===== src/rtl/shift_add_mul4.sv =====
// ---------------------------------------------------------------------------
// shift_add_mul4
//   Sequential 4x4 unsigned shift-and-add multiplier producing an 8-bit
//   product. One multiply in flight; start/done handshake. A single 4-bit
//   ripple adder (full_add4) is reused on every iteration.
//
// Ports
//   clk      in   1  rising-edge clock
//   rst      in   1  asynchronous, active-high reset
//   start    in   1  multiply request, honoured only while idle
//   a        in   4  multiplicand, captured with an accepted start
//   b        in   4  multiplier, captured with an accepted start
//   busy     out  1  high whenever a multiply is running or completing
//   done     out  1  one-cycle pulse, product is new and valid
//   product  out  8  last completed a*b, held until the next result
// ---------------------------------------------------------------------------

module full_add4 (
    input  logic [3:0] a,
    input  logic [3:0] b,
    input  logic       c_in,
    output logic [3:0] sum,
    output logic       c_out
);
    assign {c_out, sum} = {1'b0, a} + {1'b0, b} + {4'b0000, c_in};
endmodule

module shift_add_mul4 #(
    parameter int WIDTH = 4
) (
    input  logic                 clk,
    input  logic                 rst,
    input  logic                 start,
    input  logic [WIDTH-1:0]     a,
    input  logic [WIDTH-1:0]     b,
    output logic                 busy,
    output logic                 done,
    output logic [2*WIDTH-1:0]   product
);
    // The adder instance is hard-wired at 4 bits; reject other widths.
    if (WIDTH != 4) begin : g_width_check
        $error("shift_add_mul4: only WIDTH=4 is supported");
    end

    typedef enum logic [1:0] {
        IDLE = 2'd0,
        RUN  = 2'd1,
        DONE = 2'd2
    } state_t;

    state_t               r_state;
    state_t               w_next_state;
    logic [WIDTH-1:0]     r_m;
    logic [WIDTH-1:0]     r_a;
    logic [WIDTH-1:0]     r_q;
    logic [2:0]           r_count;
    logic [2*WIDTH-1:0]   r_product;

    logic [WIDTH-1:0]     w_addend;
    logic [WIDTH-1:0]     w_sum;
    logic                 w_cout;
    logic                 w_last_iter;

    // Multiplier bit selects whether M or zero is added this iteration.
    assign w_addend    = r_q[0] ? r_m : '0;
    assign w_last_iter = (r_count == 3'(WIDTH - 1));

    full_add4 u_add (
        .a     (r_a),
        .b     (w_addend),
        .c_in  (1'b0),
        .sum   (w_sum),
        .c_out (w_cout)
    );

    always_ff @(posedge clk or posedge rst) begin
        if (rst) begin
            r_state <= IDLE;
        end else begin
            r_state <= w_next_state;
        end
    end

    always_comb begin
        w_next_state = r_state;
        case (r_state)
            IDLE:    if (start) w_next_state = RUN;
            RUN:     if (w_last_iter) w_next_state = DONE;
            DONE:    w_next_state = IDLE;
            default: w_next_state = IDLE;
        endcase
    end

    always_ff @(posedge clk or posedge rst) begin
        if (rst) begin
            r_m       <= '0;
            r_a       <= '0;
            r_q       <= '0;
            r_count   <= '0;
            r_product <= '0;
        end else begin
            case (r_state)
                IDLE: begin
                    if (start) begin
                        r_m     <= a;
                        r_a     <= '0;
                        r_q     <= b;
                        r_count <= '0;
                    end
                end
                RUN: begin
                    // Right shift of {c_out, sum, Q} by one position.
                    r_a     <= {w_cout, w_sum[WIDTH-1:1]};
                    r_q     <= {w_sum[0], r_q[WIDTH-1:1]};
                    r_count <= r_count + 3'd1;
                    // Load the post-shift {A,Q} on the final iteration so the
                    // output never shows a partial product.
                    if (w_last_iter) begin
                        r_product <= {w_cout, w_sum, r_q[WIDTH-1:1]};
                    end
                end
                default: ;
            endcase
        end
    end

    assign busy    = (r_state != IDLE);
    assign done    = (r_state == DONE);
    assign product = r_product;

endmodule


===== config.mk =====
export PLATFORM = asap7
export DESIGN_NAME = shift_add_mul4
export DESIGN_NICKNAME = d
export VERILOG_FILES = /design/src/rtl/shift_add_mul4.sv
export SDC_FILE = /design/constraint.sdc
export NUM_CORES = 1
export LEC_CHECK = 0
export ABC_AREA = 1
export CAP_MARGIN = 5
export CELL_PAD_IN_SITES_DETAIL_PLACEMENT = 1
export CELL_PAD_IN_SITES_GLOBAL_PLACEMENT = 1
export CORE_UTILIZATION = 54
export CORNER = BC
export CTS_CLUSTER_SIZE = 14
export DETAILED_ROUTE_END_ITERATION = 6
export DONT_BUFFER_PORTS = 1
export PLACE_DENSITY_LB_ADDON = 0.1
export SYNTH_ARGS = -nofsm -noshare
export SYNTH_HDL_FRONTEND = slang
export SYNTH_HIERARCHICAL = 1
export SYNTH_MINIMUM_KEEP_SIZE = 0
export SYNTH_SLANG_ARGS = --single-unit

===== constraint.sdc =====
# times in ps, capacitances in fF
create_clock -name clk -period 690 [get_ports clk]
set_clock_uncertainty 10 [all_clocks]
set_input_delay 34.5 -clock clk [delete_from_list [all_inputs] [get_ports clk]]
set_output_delay 34.5 -clock clk [all_outputs]
set_load 1 [all_outputs]

### Word level (Yosys, flattened, before mapping)

Index checks and enable logic that the tools add are counted.

| storage, ports and cells | value |
|---|---|
| bits in registers | 25 |
| input bits | 11 |
| output and inout port bits | 10 |
| word-level logic and storage cells | 30 |

| cells by class | value |
|---|---|
| add/sub/neg operators | 2 |
| equal/unequal tests | 5 |
| multiplexer cells | 10 |
| reduce and logical (&&, ||, !) cells | 7 |

Operators with widths:

| kind | number |
|---|---|
| case mux 4 bit (2 select lines) | 2 |
| two-way mux 4 bit | 3 |
| AND reduction 2 bit | 4 |
| case mux 3 bit (2 select lines) | 1 |
| adder 4 x 4 -> 5 bit | 1 |
| two-way mux 2 bit | 2 |
| inequality test 2 bit, second input constant | 2 |
| case mux 2 bit (2 select lines) | 1 |
| nonzero test 2 bit | 2 |
| adder 3 x 1 -> 3 bit, second input constant | 1 |
| == test 3 x 2 -> 1 bit, second input constant | 1 |
| two-way mux 3 bit | 1 |
| == test 2 x 1 -> 1 bit, second input constant | 1 |
| == test 2 bit, second input constant | 1 |
| zero test 2 bit | 1 |

### Depth between registers and ports, before layout

Gate-level depths: netlist of the first run.

| depth | value |
|---|---|
| depth after elaboration | 3 |
| mapped depth | 9 |
| mapped depth without buffers | 9 |

### Modules after synthesis

Netlist of the first run, hierarchy kept.

By module, submodules not included:

| module | instances | cells each | area each (µm²) | seq. area each (µm²) |
|---|---|---|---|---|
| shift_add_mul4 | 1 | 133 | 19.873 | 9.477 |
| full_add4 | 1 | 23 | 2.508 | 0.000 |

### Least setup slack after synthesis of the first run

Ideal clock, no wire load.

| path | value |
|---|---|
| path kind | register to register |
| from | reg r_q[0] |
| to | reg r_a[1] |
| setup time | 14.8 ps |
| arrival | 203.5 ps |
| data required time | 665.2 ps |
| setup slack | 461.8 ps |
| stages on the path, launching flop included | 9 |
| path buffers | 0 |
| period minus slack after synthesis | 228.2 ps |
| cell sequence | DFFASRHQNx1 > NOR2x1 > FAx1 > INVx4 > FAx1 > INVx1 > XOR2x2 > AND3x1 > AO21x1 |

| on the way | value |
|---|---|
| longest elaborated chain between the ends | 3 |

Ends and longest elaborated chain:

| element | RTL line | source |
|---|---|---|
| start: declaration | 55 | `logic [WIDTH-1:0] r_q;` |
| start signal: assignment | 114 | `r_q <= {w_sum[0], r_q[WIDTH-1:1]};` |
| two-way mux 4 bit | 65 | `assign w_addend = r_q[0] ? r_m : '0;` |
| named net w_addend[0] | 59 | `logic [WIDTH-1:0] w_addend;` |
| adder 4 x 4 -> 5 bit | 25 | `assign {c_out, sum} = {1'b0, a} + {1'b0, b} + {4'b0000, c_in};` |
| named net w_sum[2] | 60 | `logic [WIDTH-1:0] w_sum;` |
| case mux 4 bit (2 select lines) | 102 | `case (r_state)` |
| end signal: assignment | 113 | `r_a <= {w_cout, w_sum[WIDTH-1:1]};` |
| end: declaration | 54 | `logic [WIDTH-1:0] r_a;` |

The timed path passes the listed nets, and every way through them passes these cells.
A chain may end at the register's enable or synchronous reset.

### Final worst setup path of the first run

Same ends and word-level chain as after synthesis.

==> impl_metrics.json, run 1 <==
{
  "power_mw": 0.333,
  "synthToLayoutAreaGrowth_pct": 14.3,
  "grt_pass1_wl_um": 620,
  "cts_resized": 0,
  "crit_path_frequent_cell": "FAx1",
  "hold_viol": 0,
  "yosys.cell_types.count": 29,
  "groute.layer.m2.usage": 0.147,
  "num_rows": 23,
  "wl_per_cell_um": 1.51,
  "crit_path_top_delay_cell": "DFFASRHQNx1",
  "synthCells": 156,
  "leakagePower_nw": 11.3,
  "yosysTopAreaCell": "DFFASRHQNx1",
  "root_buffer": "BUFx2",
  "final_nets": 209,
  "criticalPathCategory": "register to register",
  "avgSynthCellArea_um2": 0.143,
  "cts.sinks": 25,
  "start_util": 0.566,
  "ir_worst_vdd_mv": 3.00,
  "pwr_density_cell_nw_per_um2": 13000,
  "dp_cells": 221,
  "pre_cts_ws_ps": 454,
  "final_cells": 241,
  "die_w_um": 8.44,
  "cp_num_buf_inv": 2,
  "place_congestion": 0.488,
  "startpoint_type": "register",
  "io_pins": 21,
  "grt.overflow.total": 0,
  "ant_nets": 0,
  "grt_use_total": 0.0704,
  "cts_tree": "done",
  "syn_area_um2": 22.4,
  "synth_warnings": 33,
  "min_path_type": "input pin to register",
  "ys_ff_latch": 25,
  "grt_pass1_vias": 1357,
  "dieArea_um2": 71.2,
  "grt_max_degree": 26,
  "cts_setup_buffers": 0,
  "timing.fmax_mhz": 4200,
  "fin_crit_ps": 238,
  "grt-busiest-layer": "M3",
  "synth.area.top_cells": "DFFASRHQNx1, OAI21x1, NOR2x1",
  "crit_fanout": 5,
  "status": "finished, final reports clean",
  "grt_use_m4": 0.0234,
  "worst_pin_slew_ps": 157,
  "routed_wirelength_um": 365,
  "period_share": 0.345,
  "setup_viol": 0,
  "cp-end-kind": "register",
  "slowest_delay_ps": 60,
  "drtIter0Drc": 44,
  "hpwlAfterDp_um": 278,
  "rsz0062_at_grt": "false",
  "die_y_um": 8.44,
  "first_pass_iters": 2,
  "slew_viol_final": 0,
  "drive_above_1_share": 0.190,
  "wl_m3_um": 192,
  "fin_tns_setup_ps": 0,
  "critPathTopFamily": "flip-flops",
  "cts_max_level": 1,
  "cts_buffer_depth": 2,
  "vias": 1340,
  "via_per_inst": 5.56,
  "m2_length_um": 133,
  "fin_util": 0.646,
  "n_fill_cell": 312,
  "clk_latency_ps": 36,
  "routed-wl-m4_um": 30,
  "worstPathRequired_ps": 706,
  "cts-buffers-inserted": 3,
  "ctsHoldBuffers": 15,
  "slew_headroom": 0.511,
  "drcViolationCount": 0,
  "cp_cell_sequence": "NOR2x1 -> FAx1 -> INVx4 -> FAx1 -> INVx1 -> XOR2x2 -> AND3x1 -> AO21x1",
  "grtUsagem3": 0.155,
  "crit_arrival_ps": 254,
  "seq_area_frac_synth": 0.423,
  "port_buffers": 0,
  "coreArea_um2": 39.6,
  "drv_cap": 0,
  "worst_slack_ps": 452,
  "synth_top_area_share": 0.423,
  "clk_pin_slew_worst_paths_ps": 31,
  "antenna_cells": 0
}
==> cell usage after synthesis <==
master	count
OAI22x1	1
OR2x2	1
DFFASRHQNx1	25
NOR2x2	2
NOR2x1	17
AND3x1	5
XNOR2x2	2
XOR2x2	2
OA21x2	2
BUFx3	2
NAND2x2	3
FAx1	2
NAND2x1	13
NAND3x1	1
AO21x1	5
BUFx2	1
AND2x2	1
AOI22x1	1
NOR3x1	8
XOR2x1	2
TIEHIx1	1
INVx1	28
BUFx12f	1
BUFx6f	1
INVx5	3
INVx4	1
TIELOx1	1
OAI21x1	15
AOI21x1	9
==> metrics by stage <==
stage / area, µm² / hold WS [ps]
after global routing: 25.6 / 7.28
after global placement: 24.1 / 27.3
after floorplan: 23.4 / 27.0
after CTS: 25.5 / 0.337
after detailed placement: 24.1 / 27.6
final: 25.6 / 8.39
==> layout by cell type (no fill, tap or decap), types with 3 or more instances in the layout <==
| cell type | n |
|---|---|
| NOR3x1 | 8 |
| NAND2x2 | 3 |
| INVx5 | 3 |
| AOI21x1 | 9 |
| OAI21x1 | 15 |
| TIEHIx1 | 25 |
| AO21x1 | 5 |
| INVx1 | 28 |
| AND3x1 | 5 |
| NAND2x1 | 13 |
| DFFASRHQNx1 | 25 |
| BUFx2 | 20 |
| NOR2x1 | 17 |
==> metal layers <==
metal / part of all wire / vias up
M1: - / 523
M2: 0.36 / 758
M3: 0.53 / 50
M4: 0.082 / 9
M5: 0.022 / 0
M6: 0 / 0
M7: 0 / -
==> registers in the layout (all words and copies together), names as in the netlist <==
register	cells
r_m	4
r_count	3
r_q	4
r_state	2
product	8
r_a	4
==> cell families after synthesis <==
group	share of synthesized area
flip-flops	0.423
AO/OA/AOI/OAI	0.167
XOR/XNOR	0.0443
other	0.00391
adder cells (fa/ha/maj)	0.0182
buffers and inverters	0.102
AND/OR/NAND/NOR	0.242
==> layout make-up <==
cell class                      instances  area, µm²  share of cell area
Clock buffer                            4      0.292              0.0114
Inverter                               32       1.62              0.0633
Multi-Input combinational cell         92       10.5               0.412
Sequential cell                        25       9.48               0.371
Tap cell                               46       1.34              0.0525
Tie cell                               26       1.14              0.0445
Timing Repair Buffer                   16       1.17              0.0456
==> path summary, 6_finish.rpt <==
check | startpoint | to | slack (ps) | cells after the start
worst max-delay path | r_q[0] | r_a[1] | 452 | 8
worst min-delay path | b[1] | r_q[1] | 8 | 4
worst max register to register | r_q[0] | r_a[1] | 452 | 8
worst min register to register | r_m[1] | r_m[1] | 30 | 1
max in group asynchronous | rst | r_a[3] | 633 | 1
min in group asynchronous | rst | r_q[1] | 8 | 1
==> report_power, final <==
group          total (mW)  switching [mW]  internal (mW)
Combinational       0.196           0.124         0.0728
Clock              0.0240          0.0162        0.00781
Sequential          0.112          0.0211         0.0911
==> tightest hold or removal path: stages <==
cell and delay [ps]:
BUFx2 11, NOR2x1 6, BUFx2 13, OAI21x1 6
Power figures use the tool's default switching activity.
==> run 2, diff against run 1 <==
--- a/config.mk
+++ b/config.mk
@@ -9,7 +9,7 @@
 export CAP_MARGIN = 5
 export CELL_PAD_IN_SITES_DETAIL_PLACEMENT = 1
 export CELL_PAD_IN_SITES_GLOBAL_PLACEMENT = 1
-export CORE_UTILIZATION = 54
+export CORE_UTILIZATION = 45
 export CORNER = BC
 export CTS_CLUSTER_SIZE = 14
 export DETAILED_ROUTE_END_ITERATION = 6
==> constraint.sdc (replaced) <==
# times in ps, capacitances in fF
create_clock -name clk -period 194 [get_ports clk]
set_clock_uncertainty 10 [all_clocks]
set_input_delay 9.7 -clock clk [delete_from_list [all_inputs] [get_ports clk]]
set_output_delay 9.7 -clock clk [all_outputs]
set_load 1 [all_outputs]
==> run 2 against run 1 <==
  * The run now ends with setup timing unresolved
  * Routed wire length up 18%
  * Fmax rose by 7.9%
  * Critical path type unchanged
  * Flip-flop and latch count unchanged
  * Largest power group unchanged
  * Register-to-register slack worse by 480 ps
  * Power rose to 4.0 times the previous value
  * Clock-buffer cell count stayed put
  * Sequential power rose to 3.4 times the previous value
  * Final cell count rose by 15%
  * Largest cell class unchanged
==> impl_metrics.json, run 2 (synthesis gave the netlist of run 1 again) <==
{
  "drtIter0Drc": 9,
  "cts.sinks": 25,
  "worst_slack_ps": -26.4,
  "grt_pass1_wl_um": 728,
  "final_area_um2": 28.2,
  "final_nets": 240,
  "p_sw_mw": 0.606,
  "routed-wl-m4_um": 28,
  "status": "complete, but fails checks",
  "hpwlAfterDp_um": 284,
  "clockPowerShare": 0.088,
  "worstSetupStartpoint": "r_m[0]",
  "whs_ps": 0.750,
  "setup_viol": 8,
  "placed_cell_area_um2": 24.8,
  "dieArea_um2": 81.9,
  "fin_tns_setup_ps": -124,
  "ff2ff_path_depth": 8,
  "root_buffer": "BUFx2",
  "leakagePower_nw": 13.1,
  "largest_register_ffs": 8,
  "grt_use_total": 0.0725,
  "p_int_mw": 0.732,
  "io_pins": 21,
  "ir_worst_vdd_mv": 8.74,
  "m2_length_um": 156,
  "grt_max_degree": 24,
  "wl_per_cell_um": 1.56,
  "slew_headroom": 0.757,
  "routed_wirelength_um": 431,
  "first_pass_iters": 2,
  "violations": "setup timing",
  "final_cell_mix": "BUFx2, INVx1, DFFASRHQNx1, TIEHIx1, NOR2x1",
  "pwr_density_cell_nw_per_um2": 47400,
  "p_seq_frac": 0.286,
  "clk_latency_ps": 38,
  "rrSetupSlack_ps": -26,
  "rsz0062_at_grt": "true",
  "pre_cts_ws_ps": -20.8,
  "place_congestion": 0.491,
  "power_mw": 1.34,
  "reg2reg_from": "r_m[0]",
  "criticalPathCategory": "register to register",
  "dp_cells": 231,
  "period_share": 1.14,
  "start_util": 0.472,
  "synthToLayoutAreaGrowth_pct": 26.1,
  "cts_tree": "done",
  "ant_nets": 0,
  "coreArea_um2": 47.4,
  "critPathCapture": "r_a[1]",
  "port_buffers": 0,
  "n_fill_cell": 368,
  "final_common_cell": "BUFx2",
  "r2r_end": "r_a[1]",
  "die_y_um": 9.05,
  "die_w_um": 9.05,
  "slew_viol_final": 0,
  "grt.overflow.total": 0,
  "num_rows": 25,
  "comb_power_share": 0.627,
  "holdPathStages": 4,
  "hold_viol": 0,
  "antenna_cells": 0,
  "fin_util": 0.596,
  "cts-buffers-inserted": 3,
  "swShare": 0.453,
  "crit_arrival_ps": 235,
  "vias": 1493,
  "drv_cap": 0,
  "cp-end-kind": "register",
  "cts_resized": 0,
  "final_cells": 276,
  "worst_pin_slew_ps": 77.7,
  "cts_max_level": 1,
  "min_path_type": "input pin to register",
  "clk_pin_slew_worst_paths_ps": 33,
  "timing.fmax_mhz": 4540,
  "wl_m3_um": 239,
  "fin_crit_ps": 220,
  "via_per_inst": 5.41,
  "grt_pass1_vias": 1578,
  "crit_fanout": 2,
  "drive_above_1_share": 0.301,
  "drcViolationCount": 0,
  "startpoint_type": "register",
  "cts_buffer_depth": 2,
  "worstPathRequired_ps": 208
}
-- run 2: cell count changes in the layout (fill, tap and decap cells not counted) --
cell / previous run / this run
BUFx2: 20 / 42
BUFx3: 0 / 8
BUFx12: 0 / 1
-- run 2: worst min path at each step --
stage / start / endpoint / slack (ps)
CTS: start / r_count[1] / 0.8
detailed placement: a[1] / r_m[1] / 3
global placement: a[1] / r_m[1] / 2
global route: start / r_count[1] / 2
finish: start / r_count[1] / 0.7
floorplan: a[0] / r_m[0] / 2
-- run 2: power by group through the flow --
| stage | sequential [mW] | combinational [mW] | clock [mW] |
|---|---|---|---|
| after floorplan | 0.386 | 0.686 | 0 |
| after global placement | 0.388 | 0.720 | 0 |
| after detailed placement | 0.390 | 0.733 | 0 |
| after CTS | 0.383 | 0.827 | 0.119 |
| after global routing | 0.387 | 0.879 | 0.124 |
| final | 0.382 | 0.839 | 0.117 |
-- run 2: routing by layer --
metal	part of all wire	global-route usage	vias to the layer above
M7	0	0	-
M6	0	0	0
M5	0.014	0.0179	0
M4	0.065	0.0217	9
M3	0.55	0.168	50
M2	0.36	0.141	851
M1	-	-	583
-- run 2: layout make-up --
type	instances	area (µm²)	share of cell area
multi-input combinational	92	10.5	0.373
sequential	25	9.48	0.336
timing repair buffer	47	3.54	0.126
inverter	32	1.62	0.0573
tap	50	1.46	0.0517
tie	26	1.14	0.0403
clock buffer	4	0.452	0.0160
-- run 2: timing repair --
item / CTS / global route
hold buffers: 39 / 0
setup buffers: 1 / 1
cloned: 0 / 0
setup endpoints to repair: 8 / 9
hold endpoints to repair: 35 / 0
pin swaps: 3 / 2
-- run 2: critical path, cell delays in order, from the launching register on --
cell and delay, ps:
DFFASRHQNx1 50, NOR2x1 14, FAx1 31, INVx4 11
FAx1 17, INVx1 14, XOR2x2 29, AND3x1 18
AO21x1 12
==> run 3, diff against run 2 <==
--- a/config.mk
+++ b/config.mk
@@ -5,7 +5,6 @@
 export SDC_FILE = /design/constraint.sdc
 export NUM_CORES = 1
 export LEC_CHECK = 0
-export ABC_AREA = 1
 export CAP_MARGIN = 5
 export CELL_PAD_IN_SITES_DETAIL_PLACEMENT = 1
 export CELL_PAD_IN_SITES_GLOBAL_PLACEMENT = 1
==> run 3 against run 2 <==
  * The flow still finishes with violations (setup timing)
  * Synthesized area shrank 11%
  * Die area shrank 9.0%
  * Power shrank 9.0%
  * Final cell count shrank 10%
  * Core utilization grew 0.71 points
  * Worst setup slack lost 7.0 ps
  * Routed wire length shrank 5.6%
  * Fmax shrank 3.1%
  * Critical path type unchanged
==> impl_metrics.json, run 3 <==
{
  "status": "complete, but fails checks",
  "violations": "setup timing",
  "start_util": 0.464,
  "reg2reg_from": "r_m[0]",
  "synthAdderAreaFrac": 0.0471,
  "p_sw_mw": 0.469,
  "clk_latency_ps": 38,
  "period_share": 1.17,
  "crit_fanout": 2,
  "via_per_inst": 5.89,
  "grt.overflow.total": 0,
  "hold_viol": 0,
  "synthCells": 130,
  "grt_pass1_wl_um": 674,
  "synth_warnings": 33,
  "worstPathRequired_ps": 224,
  "ys_ff_latch": 25,
  "place_congestion": 0.483,
  "cts-buffers-inserted": 3,
  "ant_nets": 0,
  "dieArea_um2": 74.6,
  "n_fill_cell": 334,
  "yosysTopAreaCell": "DFFASRHQNx1",
  "multiInputGateArea_um2": 8.49,
  "critPathCapture": "product[5]",
  "rrSetupSlack_ps": -33,
  "crit_path_frequent_cell": "FAx1",
  "worst_pin_slew_ps": 79.2,
  "timing.fmax_mhz": 4400,
  "antenna_cells": 0,
  "async_flop_share": 1.00,
  "clk_pin_slew_worst_paths_ps": 34,
  "routed_wirelength_um": 407,
  "criticalPathCategory": "register to register",
  "fin_crit_ps": 227,
  "drtIter0Drc": 38,
  "ff2ff_path_depth": 8,
  "wl_per_cell_um": 1.64,
  "seqCellArea_um2": 9.48,
  "comb_power_share": 0.603,
  "r2r_end": "product[5]",
  "coreArea_um2": 42.7,
  "die_y_um": 8.64,
  "vias": 1460,
  "synthToLayoutAreaGrowth_pct": 29.9,
  "p_int_mw": 0.749,
  "drcViolationCount": 0,
  "min_path_type": "input pin to register",
  "cp-end-kind": "register",
  "drv_cap": 0,
  "rsz0062_at_grt": "true",
  "synth.area.top_cells": "DFFASRHQNx1, OA21x2, INVx1",
  "syn_area_um2": 19.8,
  "port_buffers": 0,
  "whs_ps": 7.46,
  "root_buffer": "BUFx2",
  "placed_cell_area_um2": 22.6,
  "cts_tree": "done",
  "slowest_delay_ps": 53,
  "final_area_um2": 25.7,
  "startpoint_type": "register",
  "die_w_um": 8.64,
  "synth_common_cells": "DFFASRHQNx1, INVx1, OA21x2",
  "synth_compound_area_frac": 0.194,
  "first_pass_iters": 4,
  "num_rows": 24,
  "avgSynthCellArea_um2": 0.152,
  "largest_register_ffs": 8,
  "grt_use_total": 0.0705,
  "crit_arrival_ps": 257,
  "p_seq_frac": 0.324,
  "slew_headroom": 0.752,
  "yosys.cell_types.count": 31,
  "final_common_cell": "BUFx2",
  "power_mw": 1.22,
  "swShare": 0.385,
  "fin_util": 0.603,
  "hpwlAfterDp_um": 290,
  "synth_most_common_cell": "DFFASRHQNx1",
  "slew_viol_final": 0,
  "cp_cell_sequence": "NOR2x2 -> FAx1 -> INVx3 -> FAx1 -> XOR2x2 -> XNOR2x2 -> OR5x1 -> OA21x2",
  "grt_max_degree": 26,
  "setup_viol": 7,
  "grt_pass1_vias": 1451,
  "final_cell_mix": "BUFx2, DFFASRHQNx1, TIEHIx1",
  "drive_above_1_share": 0.420,
  "worstSetupStartpoint": "r_m[0]",
  "worst_slack_ps": -33.4,
  "cts_buffer_depth": 2,
  "ir_worst_vdd_mv": 7.45,
  "leakagePower_nw": 11.7,
  "io_pins": 21,
  "clockPowerShare": 0.072,
  "seq_area_frac_synth": 0.478,
  "cts_max_level": 1,
  "final_nets": 214,
  "synth_comb_area_leader": "compound AO/OA/AOI/OAI gates",
  "hp-start": "a[0]",
  "synth_flop_cell": "DFFASRHQNx1",
  "crit_path_top_delay_cell": "DFFASRHQNx1",
  "synthSimpleGateAreaFrac": 0.149,
  "synth_xor_area_frac": 0.0331,
  "cts.sinks": 25,
  "synth_top_area_share": 0.478,
  "pwr_density_cell_nw_per_um2": 47400
}
-- run 3: changes by cell type after synthesis, sizes merged, moves of 9 or more --
cell / before / now
OA21: 2 / 13
NOR2: 19 / 7
AOI21: 9 / 0
OAI21: 15 / 1
NAND2: 16 / 5
-- run 3: cell families (layout without fill, tap and decap cells) --
group                    count (synthesis)  after routing
AO/OA/AOI/OAI                           31             31
adder cells (fa/ha/maj)                  6              6
buffers and inverters                   32             78
flip-flops                              25             25
XOR/XNOR                                 4              4
AND/OR/NAND/NOR                         30             30
other                                    2             26
-- run 3: cell type report --
class                   count  area share
clock buffers               3     0.00850
clock inverters             1     0.00340
inverters                  25      0.0448
multi-input cells          71       0.330
flip-flops and latches     25       0.368
well taps                  48      0.0544
tie cells                  26      0.0442
repair buffers             49       0.147
-- run 3: through the flow --
stage	setup TNS, ps	worst slack [ps]	std cells
floorplan	-101	-30.9	154
CTS	-110	-30.8	247
detailed placement	-117	-30.4	206
global placement	-97.0	-27.0	206
finish	-155	-33.4	248
global route	-192	-37.7	248
-- run 3: repair_timing --
item                                   4_1_cts  5_1_grt
setup endpoints to repair                    7        8
setup buffers                                2        1
pin swaps                                    4        3
gates resized for setup                      1        0
endpoints found under the hold margin       41        0
hold buffers                                35        0
-- run 3: layer usage --
metal | share of wire | global-route usage | up-vias | routed length (µm)
M4 | 0.071 | 0.0147 | 15 | 29
M5 | 0.034 | 0.0245 | 0 | 14
M2 | 0.36 | 0.156 | 829 | 148
M6 | 0 | 0 | 0 | 0
M1 | - | - | 553 | -
M3 | 0.53 | 0.147 | 63 | 215
M7 | 0 | 0 | - | 0
-- run 3: power by group through the flow --
stage / clock network, mW / registers [mW] / logic [mW]
floorplan: 0 / 0.394 / 0.575
global placement: 0 / 0.398 / 0.635
detailed placement: 0 / 0.401 / 0.645
CTS: 0.0904 / 0.396 / 0.728
global route: 0.0938 / 0.401 / 0.770
finish: 0.0882 / 0.395 / 0.735
-- run 3: worst min-delay path by stage --
stage                        end  cells past startpoint  slack [ps]
final                     r_m[0]                      5           7
after global routing      r_m[0]                      5           6
after CTS                 r_m[0]                      5           7
after detailed placement  r_m[0]                      1           5
after global placement    r_m[3]                      1           5
after floorplan           r_m[3]                      1           5
-- run 3: worst max-delay path, delay by kind of cell (launching register included) --
| kind | cells | cell delay (ps) |
|---|---|---|
| simple gates | 2 | 38 |
| xor+xnor | 2 | 55 |
| buf+inv | 1 | 11 |
| fa+ha+maj | 2 | 46 |
| flops | 1 | 53 |
| compound gates | 1 | 14 |
